**config.mk**
```make
export PLATFORM = ihp-sg13g2
export DESIGN_NAME = serial_twos_unit
export DESIGN_NICKNAME = d
export VERILOG_FILES = /design/src/rtl/serial_twos_unit.sv
export SDC_FILE = /design/constraint.sdc
export NUM_CORES = 1
export LEC_CHECK = 0
export BUFFER_PORTS_ARGS = -buffer_cell sg13g2_buf_2
export CAP_MARGIN = 5
export CORE_MARGIN = 20
export CORE_UTILIZATION = 41
export CTS_BUF_LIST = sg13g2_buf_2
export CTS_CLUSTER_DIAMETER = 80
export DETAILED_ROUTE_END_ITERATION = 6
export PLACE_DENSITY = 0.59
export RECOVER_POWER = 50
export SLEW_MARGIN = 20
export SYNTH_ARGS = -nofsm -noshare
export SYNTH_HDL_FRONTEND = slang
export SYNTH_SLANG_ARGS = --single-unit
```
**constraint.sdc**
```tcl
create_clock -name clk -period 2.29 [get_ports clk]
set_input_delay 0.1145 -clock clk [delete_from_list [all_inputs] [get_ports clk]]
set_output_delay 0.1145 -clock clk [all_outputs]
set_load 0.02 [all_outputs]
```
**src/rtl/serial_twos_unit.sv**
```systemverilog
// Digit-serial two's-complement unit: negate, absolute value, sign-magnitude conversion or pass.
// Latency: WIDTH/DIGIT cycles from accept to out_valid; holds the result in DONE until out_ready.
module serial_twos_unit #(
    parameter int WIDTH = 8,
    parameter int DIGIT = 1
) (
    input  logic             clk,
    input  logic             rst_n,
    input  logic             in_valid,
    output logic             in_ready,
    input  logic [WIDTH-1:0] a,
    input  logic [1:0]       mode,
    output logic             out_valid,
    input  logic             out_ready,
    output logic [WIDTH-1:0] result,
    output logic             ovf,
    output logic             zero
);

    localparam int N  = WIDTH / DIGIT;
    localparam int CW = $clog2(N + 1);

    typedef enum logic [1:0] {IDLE, RUN, DONE} state_t;

    state_t           state_q, state_d;
    logic [WIDTH-1:0] op_q, op_d;
    logic [WIDTH-1:0] res_q, res_d;
    logic             inv_q, inv_d;
    logic             carry_q, carry_d;
    logic             ovf_q, ovf_d;
    logic             zero_q, zero_d;
    logic [CW-1:0]    cnt_q, cnt_d;

    logic [DIGIT:0]   digit_sum;
    logic [WIDTH-1:0] res_shift;
    logic             is_min;
    logic             cap_inv;
    logic [WIDTH-1:0] cap_op;

    assign digit_sum = {1'b0, (op_q[DIGIT-1:0] ^ {DIGIT{inv_q}})} + {{DIGIT{1'b0}}, carry_q};
    assign is_min    = (a == {1'b1, {(WIDTH-1){1'b0}}});

    // Result digits enter at the top so the LSB digit lands at bit 0 after N cycles.
    generate
        if (DIGIT == WIDTH) begin : g_full
            assign res_shift = digit_sum[DIGIT-1:0];
        end else begin : g_part
            assign res_shift = {digit_sum[DIGIT-1:0], res_q[WIDTH-1:DIGIT]};
        end
    endgenerate

    always_ff @(posedge clk or negedge rst_n) begin
        if (!rst_n) begin
            state_q <= IDLE;
            op_q    <= '0;
            res_q   <= '0;
            inv_q   <= 1'b0;
            carry_q <= 1'b0;
            ovf_q   <= 1'b0;
            zero_q  <= 1'b0;
            cnt_q   <= '0;
        end else begin
            state_q <= state_d;
            op_q    <= op_d;
            res_q   <= res_d;
            inv_q   <= inv_d;
            carry_q <= carry_d;
            ovf_q   <= ovf_d;
            zero_q  <= zero_d;
            cnt_q   <= cnt_d;
        end
    end

    always_comb begin
        state_d   = state_q;
        op_d      = op_q;
        res_d     = res_q;
        inv_d     = inv_q;
        carry_d   = carry_q;
        ovf_d     = ovf_q;
        zero_d    = zero_q;
        cnt_d     = cnt_q;
        cap_inv   = 1'b0;
        cap_op    = a;
        in_ready  = (state_q == IDLE) && rst_n;
        out_valid = (state_q == DONE);

        case (mode)
            2'b00:   cap_inv = 1'b1;
            2'b01:   cap_inv = a[WIDTH-1];
            2'b10: begin
                cap_inv = a[WIDTH-1];
                cap_op  = {1'b0, a[WIDTH-2:0]};
            end
            default: cap_inv = 1'b0;
        endcase

        case (state_q)
            IDLE: begin
                if (in_valid && in_ready) begin
                    op_d    = cap_op;
                    inv_d   = cap_inv;
                    carry_d = cap_inv;
                    // The minimum value negates to itself, so only the flag needs computing.
                    ovf_d   = (mode == 2'b00 || mode == 2'b01) && is_min;
                    cnt_d   = '0;
                    state_d = RUN;
                end
            end
            RUN: begin
                op_d    = op_q >> DIGIT;
                res_d   = res_shift;
                carry_d = digit_sum[DIGIT];
                cnt_d   = cnt_q + CW'(1);
                if (cnt_q == CW'(N - 1)) begin
                    zero_d  = (res_shift == '0);
                    cnt_d   = '0;
                    state_d = DONE;
                end
            end
            DONE: begin
                if (out_ready) begin
                    state_d = IDLE;
                end
            end
            default: state_d = IDLE;
        endcase
    end

    assign result = res_q;
    assign ovf    = ovf_q;
    assign zero   = zero_q;

endmodule

```
==> results.yml, run 1 <==
worst_setup_path:
  max_stage_delay_ns: 0.39
  end_kind: "flip-flop"
  crit_chain: "nor2b_1 -> buf_1 -> and2_1 -> a21oi_1 -> a21oi_1"
  slowest_stage: "nor2b_1"
  start_kind: "flip-flop"
  path_common_cell: "a21oi_1"
  required_ns: 2.37
  crit_arrival_ns: 1.33
  crit_type: "flip-flop to flip-flop"
  cp_max_fo: 8
sta:
  drv_fanout: 0
  post-route-period-util_pct: 54.4
  slew_viol_final: 0
  fmax_mhz: 803
  hold_ws_ns: 0.0901
  fin_crit_ns: 1.25
  fin_skew_ns: 0.00481
  slew_headroom_pct: 83.6
  rsz0062_at_grt: "false"
  tightest_slew_ns: 0.411
  hold_viol: 0
  finalSetupViolCount: 0
  tns_ns: 0
run:
  max-cap-violations: 0
cells_and_area:
  register_area_um2: 1270
  multi_input_area_um2: 849
  nets: 170
  fillers: 296
  area_delta_synth_final_pct: 11.4
  drive_gt1_share_pct: 15.4
  n_antenna_cell: 0
logic_synthesis:
  synthTopCellsByCount: "26 x dfrbpq_1, 14 x a21oi_1, 14 x nor2_1, 9 x o21ai_1"
  synth_top_area_share_pct: 57.4
  synth.distinct_cells: 27
  yosysWarnings: 1
  avgSynthCellArea_um2: 18.6
  ys.flop_type: "dfrbpq_1"
  syn_inst: 119
  synth_area_um2: 2220
  yosysTopAreaCell: "dfrbpq_1"
  yosysSeqAreaShare_pct: 57.4
  synth_seq_cells: 26
  synth_most_common_cell: "dfrbpq_1"
  synth_area_leaders: "dfrbpq_1 57%, mux2_1 6.5%, a21oi_1 5.7%"
  syn_nets: 133
route:
  drc: 0
  drt-total-wl_um: 3730
  via_per_inst: 5.67
  detail-route-antenna-nets: 0
  dr_wl_metal3_um: 1680
  routedWlPerCell_um: 23.9
  dr.pass1.iters: 4
  wl_metal4_um: 34
  vias: 884
  metal2Wirelength_um: 2010
  dr.first_iter.drc_count: 28
clock_tree:
  clock_latency_ns: 0.20
  clock_sinks: 26
  h-tree-depth: 2
  cts_root_buf: "buf_2"
  postCtsHoldBufs: 0
  clock_path_buffers: 2
  cts_buffers: 5
  clk_pin_slew_ns: 0.08
  post-cts-setup-buffers: 0
  cts_tree: "built"
  cts-resized-gates: 0
place:
  portBuffers: 25
  post-dp-hpwl_um: 3020
  routabilityCongestion: 0.502
power_and_ir_drop:
  power_leakage_nw: 165
  p_per_area_nw_per_um2: 653
  ir_drop_mv: 4.89
die:
  rows: 18
  die_w_um: 114
  nWellTaps: 0
  die-height_um: 114
  die-area_um2: 12900
  io_pins: 26
  coreArea_um2: 4960
  initial_core_util_pct: 44.7
min_path:
  worstHoldPathType: "input pin to flip-flop"
global_routing:
  grt_use_total_pct: 4.37
  antenna_found_initial: 0
  grt_max_degree: 9
  grt_pass1_wl_um: 6030
  grt_pass1_vias: 982
  gr-total-overflow: 0
status:
  status: "finished, final reports clean"
==> worst max-delay path: cells and delay by family (launching register included) <==
kind | cells | cell delay, ns
DFF | 1 | 0.24
buffers and inverters | 1 | 0.24
and+or+nand+nor | 2 | 0.52
AOI/OAI and AO/OA | 2 | 0.13
==> area by class of cell <==
cell class                 count  share of cell area [%]
multi-input combinational     85                    34.3
clock buffer                   5                    1.83
timing repair buffer          34                    11.0
inverter                       4                   0.880
clock inverter                 2                   0.440
sequential                    26                    51.5
==> per-stage QoR <==
| stage | std cells | setup WS [ns] | utilization, % | instance area, um^2 | power (mW) |
|---|---|---|---|---|---|
| after floorplan | 119 | 1.52 | - | 2220 | 1.39 |
| after detailed placement | 149 | 1.18 | 49.2 | 2440 | 1.52 |
| after CTS | 156 | 1.18 | 50.3 | 2500 | 1.65 |
| after global routing | 156 | 0.910 | 49.8 | 2470 | 1.72 |
| after global placement | 149 | 1.23 | 49.2 | 2440 | 1.51 |
| final | 156 | 1.04 | 49.8 | 2470 | 1.61 |
==> registers in the layout, summed over array words and instances (netlist names) <==
name	flops
ovf	1
inv_q	1
carry_q	1
state_q	2
result	8
cnt_q	4
op_q	8
zero	1
==> cell usage in the layout (no fill, tap or decap) <==
cell type	synthesis	final
nor2b_1	2	3
nor3_1	3	3
mux2_1	8	8
nand3_1	2	2
buf_1	0	20
and3_1	1	1
nand2_1	8	8
and2_1	8	8
dfrbpq_1	26	26
nor3_2	1	1
o21ai_1	9	9
nor2_2	1	1
buf_2	1	19
nor2_1	14	14
nand4_1	1	1
xnor2_1	1	1
nand2_2	1	1
a22oi_1	2	2
or2_1	1	1
nor4_1	2	2
a21oi_1	14	14
xor2_1	1	1
nand2b_1	2	2
a21oi_2	2	2
inv_1	4	6
==> path summary, 6_finish.rpt <==
check | startpoint | to | slack, ns | cells past startpoint
worst min register to register | cnt_q[3] | cnt_q[3] | 0.29 | 2
worst max register to register | state_q[0] | op_q[6] | 1.04 | 5
min in group asynchronous | rst_n | cnt_q[2] | 0.31 | 2
worst min-delay path | a[7] | ovf | 0.09 | 3
worst max-delay path | state_q[0] | op_q[6] | 1.04 | 5
max in group asynchronous | rst_n | op_q[0] | 1.50 | 4
==> cells by family (layout without fill, tap and decap cells) <==
logic type	Yosys count	after routing	share of synthesized area [%]
simple gates	48	48	18.9
flops	26	26	57.4
compound gates	27	27	11.7
mux	8	8	6.54
xor+xnor	2	2	1.31
buf+inv	8	45	4.17
==> layer usage <==
metal   track usage, %  share of wire [%]  vias to the layer above
Metal5               0                  0                        -
Metal4           0.114               0.91                        0
Metal3            7.01                 45                        6
Metal2            10.8                 54                      378
Metal1               -                  -                      500
==> where the power goes <==
part	switching, mW	internal (mW)
Clock	0.0918	0.0466
Sequential	0.0861	0.884
Combinational	0.276	0.229
Total	0.454	1.16
(Power assumes the default switching activity.)
==> inputs of run 2 (changes only) <==
--- a/config.mk
+++ b/config.mk
@@ -12,7 +12,7 @@
 export CTS_BUF_LIST = sg13g2_buf_2
 export CTS_CLUSTER_DIAMETER = 80
 export DETAILED_ROUTE_END_ITERATION = 6
-export PLACE_DENSITY = 0.59
+export PLACE_DENSITY = 0.62
 export RECOVER_POWER = 50
 export SLEW_MARGIN = 20
 export SYNTH_ARGS = -nofsm -noshare
==> constraint.sdc (replaced) <==
create_clock -name clk -period 1.1 [get_ports clk]
set_input_delay 0.055 -clock clk [delete_from_list [all_inputs] [get_ports clk]]
set_output_delay 0.055 -clock clk [all_outputs]
set_load 0.02 [all_outputs]
==> run 2 against run 1 <==
Effect of this change: via count is 4.8% higher; die area unchanged; flip-flop and latch count is the same.
==> results.yml, run 2 (same netlist as run 1, synthesis figures left out) <==
route:
  drt-total-wl_um: 3850
  routedWlPerCell_um: 24.1
  dr.first_iter.drc_count: 42
  via_per_inst: 5.79
  drc: 0
  detail-route-antenna-nets: 0
  vias: 926
  dr.pass1.iters: 4
cells_and_area:
  layout_commonest_cell: "dfrbpq_1"
  drive_gt1_share_pct: 19.4
  nets: 174
  layout.cells.non_filler: 160
  area_delta_synth_final_pct: 13.4
  mostFrequentLayoutCells: "26 x dfrbpq_1, 25 x buf_2, 18 x buf_1"
  n_antenna_cell: 0
  fillers: 304
power_and_ir_drop:
  power_leakage_nw: 162
  p_per_area_nw_per_um2: 1360
  total_power_mw: 3.43
  power.sequential.fraction_pct: 59.3
  swShare_pct: 28.1
  p_switching_mw: 0.963
  ir_drop_mv: 15.0
  intPower_mw: 2.46
  comb_power_share_pct: 32.4
  pwr-share-clk_pct: 8.3
place:
  post-dp-hpwl_um: 3100
  placed_cells: 150
  portBuffers: 25
  pre_cts_ws_ns: 0.118
  routabilityCongestion: 0.512
sta:
  post-route-period-util_pct: 82.6
  worst_slack_ns: 0.192
  tns_ns: 0
  drv_fanout: 0
  slew_headroom_pct: 91.8
  rsz0062_at_grt: "false"
  slew_viol_final: 0
  fin_skew_ns: 0.0144
  fin_crit_ns: 0.908
  finalSetupViolCount: 0
  tightest_slew_ns: 0.205
  hold_ws_ns: 0.0385
  fmax_mhz: 1100
  hold_viol: 0
clock_tree:
  cts_tree: "built"
  cts_root_buf: "buf_2"
  clock_path_buffers: 2
  cts_buffers: 5
  clock_latency_ns: 0.20
  h-tree-depth: 2
  cts-resized-gates: 0
  clk_pin_slew_ns: 0.08
  postCtsHoldBufs: 0
  post-cts-setup-buffers: 0
  clock_sinks: 26
worst_setup_path:
  crit_arrival_ns: 0.98
  required_ns: 1.17
  end_kind: "flip-flop"
  crit_type: "flip-flop to flip-flop"
  cp_max_fo: 8
  start_kind: "flip-flop"
die:
  die_w_um: 114
  io_pins: 26
  die-height_um: 114
  rows: 18
  die-area_um2: 12900
  nWellTaps: 0
  coreArea_um2: 4960
  initial_core_util_pct: 44.7
global_routing:
  grt_pass1_vias: 968
  grt_use_total_pct: 4.29
  grt_max_degree: 9
  gr-total-overflow: 0
  antenna_found_initial: 0
  grt_pass1_wl_um: 6010
status:
  status: "finished, final reports clean"
run:
  max-cap-violations: 0
min_path:
  worstHoldPathType: "input pin to flip-flop"
-- run 2: cell types whose count changed in the layout (fill, tap and decap cells not counted) --
cell	previous run	this run
nor2b_1	3	2
buf_2	19	25
buf_1	20	18
nor2b_2	0	1
-- run 2: final timing paths --
kind,slack [ns],cells after the start,end,startpoint
max,0.19,5,op_q[3],state_q[0]
min,0.04,3,ovf,a[7]
max reg2reg,0.19,5,op_q[3],state_q[0]
min reg2reg,0.30,2,ovf,ovf
max in group asynchronous,0.49,3,op_q[4],rst_n
min in group asynchronous,0.14,1,op_q[1],rst_n
-- run 2: worst max-delay path: stages (launching register included) --
cell      delay, ns
dfrbpq_1       0.23
nor2b_2        0.17
buf_2          0.15
and2_1         0.11
a21oi_1        0.04
a21oi_1        0.09
-- run 2: layout make-up --
class | instances | area, um^2 | area share, %
flip-flops and latches | 26 | 1270 | 50.6
inverters | 4 | 21.8 | 0.865
clock inverters | 2 | 10.9 | 0.433
clock buffers | 5 | 45.4 | 1.80
multi-input cells | 85 | 853 | 33.9
repair buffers | 38 | 312 | 12.4
-- run 2: routing by layer --
layer	part of all wire [%]	wire length, um	track usage [%]
Metal2	53	2030	10.6
Metal5	0	0	0
Metal4	0.65	25	0
Metal3	47	1790	7.01
-- run 2: per-stage QoR --
stage | util, % | instance area [um^2]
CTS | 50.5 | 2510
finish | 50.7 | 2520
global route | 50.7 | 2520
floorplan | - | 2220
global placement | 49.4 | 2450
detailed placement | 49.4 | 2450
-- run 2: power by group through the flow --
stage	Clock, mW	Combinational, mW	Sequential [mW]
finish	0.283	1.11	2.03
global route	0.325	1.25	2.06
CTS	0.293	1.12	2.04
detailed placement	0	1.12	2.06
global placement	0	1.08	2.06
floorplan	0	0.798	2.09
==> inputs of run 3 (changes only) <==
--- a/config.mk
+++ b/config.mk
@@ -5,6 +5,7 @@
 export SDC_FILE = /design/constraint.sdc
 export NUM_CORES = 1
 export LEC_CHECK = 0
+export ABC_AREA = 1
 export BUFFER_PORTS_ARGS = -buffer_cell sg13g2_buf_2
 export CAP_MARGIN = 5
 export CORE_MARGIN = 20
@@ -12,7 +13,7 @@
 export CTS_BUF_LIST = sg13g2_buf_2
 export CTS_CLUSTER_DIAMETER = 80
 export DETAILED_ROUTE_END_ITERATION = 6
-export PLACE_DENSITY = 0.62
+export PLACE_DENSITY = 0.59
 export RECOVER_POWER = 50
 export SLEW_MARGIN = 20
 export SYNTH_ARGS = -nofsm -noshare
==> constraint.sdc (replaced) <==
create_clock -name clk -period 0.9 [get_ports clk]
set_input_delay 0.045 -clock clk [delete_from_list [all_inputs] [get_ports clk]]
set_output_delay 0.045 -clock clk [all_outputs]
set_load 0.02 [all_outputs]
==> run 3 against run 2 <==
Effect of this change: worst setup slack got worse by 0.14 ns; sequential power increased by 22%; sequential share of layout area decreased by 3.2 points; critical endpoint is now op_q[5]; highest routed layer unchanged; critical path type unchanged; clock-buffer cell count unchanged.
==> results.yml, run 3 <==
sta:
  finalSetupViolCount: 0
  drv_fanout: 0
  hold_viol: 0
  hold_ws_ns: 0.0270
  rsz0062_at_grt: "true"
  tightest_slew_ns: 0.245
  fin_skew_ns: 0.00656
  slew_viol_final: 0
  fmax_mhz: 1170
  post-route-period-util_pct: 94.7
  fin_crit_ns: 0.853
  slew_headroom_pct: 90.2
route:
  vias: 1087
  drt-total-wl_um: 4100
  wl_metal4_um: 23
  dr.pass1.iters: 4
  dr.first_iter.drc_count: 49
  detail-route-antenna-nets: 0
  via_per_inst: 5.66
  drc: 0
  routedWlPerCell_um: 21.3
  dr_wl_metal3_um: 1860
  metal2Wirelength_um: 2210
min_path:
  worstHoldEndpoint: "op_q[7]"
  min_path_cells: 3
  worstHoldPathType: "input pin to flip-flop"
  hp-start: "a[7]"
logic_synthesis:
  yosysSeqAreaShare_pct: 54.8
  yosysTopAreaCell: "dfrbpq_1"
  synth_top_area_share_pct: 54.8
  synth_area_leaders: "dfrbpq_1 55%, nand2_1 9.1%, o21ai_1 9.0%"
  syn_nets: 161
  ys.flop_type: "dfrbpq_1"
  synth.distinct_cells: 22
  synthTopCellsByCount: "29 x nand2_1, 26 x dfrbpq_1, 23 x o21ai_1, 16 x nor2_1, 13 x inv_1"
  yosysWarnings: 1
  synth_area_um2: 2320
  synth_most_common_cell: "nand2_1"
  avgSynthCellArea_um2: 15.8
  synth_seq_cells: 26
  syn_inst: 147
worst_setup_path:
  path_common_cell: "o21ai_1"
  required_ns: 1.00
  start_kind: "flip-flop"
  end_kind: "flip-flop"
  r2r-end: "op_q[5]"
  crit_chain: "inv_2 -> nor2_2 -> buf_2 -> nand2b_1 -> o21ai_1 -> o21ai_1"
  crit_arrival_ns: 0.95
  timing.rr.start: "state_q[0]"
  rrSetupSlack_ns: 0.05
  crit_family: "flip-flops"
  path_buf_inv: 2
  max_stage_delay_ns: 0.23
  crit_type: "flip-flop to flip-flop"
  slowest_stage: "dfrbpq_1"
  cp_max_fo: 8
  reg2regPathDepth: 6
global_routing:
  use_metal3_pct: 7.38
  grt_pass1_wl_um: 6760
  metal2_usage_pct: 11.3
  grt_max_degree: 9
  grt_use_total_pct: 4.55
  grt_pass1_vias: 1096
  grt_most_used_layer: "Metal2"
  gr-total-overflow: 0
  use_metal4_pct: 0
  antenna_found_initial: 0
cells_and_area:
  n_antenna_cell: 0
  layout_commonest_cell: "buf_2"
  fillers: 330
  nets: 206
  area_delta_synth_final_pct: 15.9
  stdcell_area_um2: 2690
  drive_gt1_share_pct: 22.4
  mostFrequentLayoutCells: "31 x buf_2, 29 x nand2_1, 25 x dfrbpq_1"
  final_core_util_pct: 50.1
power_and_ir_drop:
  ir_drop_mv: 7.79
  total_power_mw: 4.44
  power_leakage_nw: 178
  p_per_area_nw_per_um2: 1650
run:
  max-cap-violations: 0
clock_tree:
  postCtsHoldBufs: 0
  clock_sinks: 26
  h-tree-depth: 2
  clk_pin_slew_ns: 0.07
  cts_tree: "built"
  cts_buffers: 5
  clock_latency_ns: 0.21
  clock_path_buffers: 2
  cts_root_buf: "buf_2"
die:
  die-area_um2: 13300
  nWellTaps: 0
  die_w_um: 115
  die-height_um: 115
  initial_core_util_pct: 43.2
  rows: 19
  io_pins: 26
  coreArea_um2: 5380
place:
  post-dp-hpwl_um: 3250
  portBuffers: 25
  dpl_cell_area_um2: 2610
  routabilityCongestion: 0.517
status:
  status: "finished, final reports clean"
-- run 3: cells by family after synthesis --
logic type | share of synthesized area [%]
and+or+nand+nor | 22.7
muxes | 0.781
DFF | 54.8
xor gates and xnor gates | 1.25
buffers and inverters | 7.58
AOI/OAI and AO/OA | 12.9
-- run 3: how the worst max path moves through the flow --
stage                from        to  slack (ns)  depth (start not counted)
3_5_place_dp   state_q[0]  cnt_q[2]        0.04                          5
4_1_cts        state_q[0]  cnt_q[2]        0.01                          5
2_1_floorplan  state_q[1]       ovf        0.10                          6
6_report       state_q[0]   op_q[5]        0.05                          6
3_3_place_gp   state_q[0]   op_q[5]        0.06                          6
5_1_grt        state_q[0]   op_q[5]       -0.02                          6
-- run 3: stage by stage --
| stage | cells | TNS, ns | setup WS [ns] |
|---|---|---|---|
| 6_report | 192 | 0 | 0.0474 |
| 3_3_place_gp | 183 | 0 | 0.0605 |
| 2_1_floorplan | 147 | 0 | 0.105 |
| 3_5_place_dp | 183 | 0 | 0.0446 |
| 4_1_cts | 190 | 0 | 0.0144 |
| 5_1_grt | 192 | -0.0195 | -0.0162 |
-- run 3: repair_timing --
item | in CTS | in global routing
setup buffers | 0 | 2
resized for setup | 0 | 6
endpoints found under the hold margin | 0 | 0
setup endpoints to repair | 0 | 16
-- run 3: power breakdown --
| group | switching [mW] | total, mW | internal (mW) |
|---|---|---|---|
| Sequential | 0.208 | 2.47 | 2.27 |
| Clock | 0.232 | 0.351 | 0.118 |
| Combinational | 0.907 | 1.62 | 0.712 |
-- run 3: per-layer routing --
layer,vias up,part of all wire [%]
Metal1,588,-
Metal2,490,54
Metal3,9,45
Metal4,0,0.56
Metal5,-,0
-- run 3: layout make-up --
class / count / area, um^2 / area share, %
clock buffer: 5 / 45.4 / 1.68
inverter: 16 / 96.2 / 3.57
timing repair buffer: 42 / 392 / 14.6
clock inverter: 2 / 10.9 / 0.404
multi-input combinational: 101 / 873 / 32.4
sequential: 26 / 1280 / 47.4
-- run 3: worst register-to-register path, stage delays in order (launching register included) --
cell and delay (ns):
dfrbpq_1 0.23, inv_2 0.04, nor2_2 0.13, buf_2 0.16, nand2b_1 0.07, o21ai_1 0.05
o21ai_1 0.07
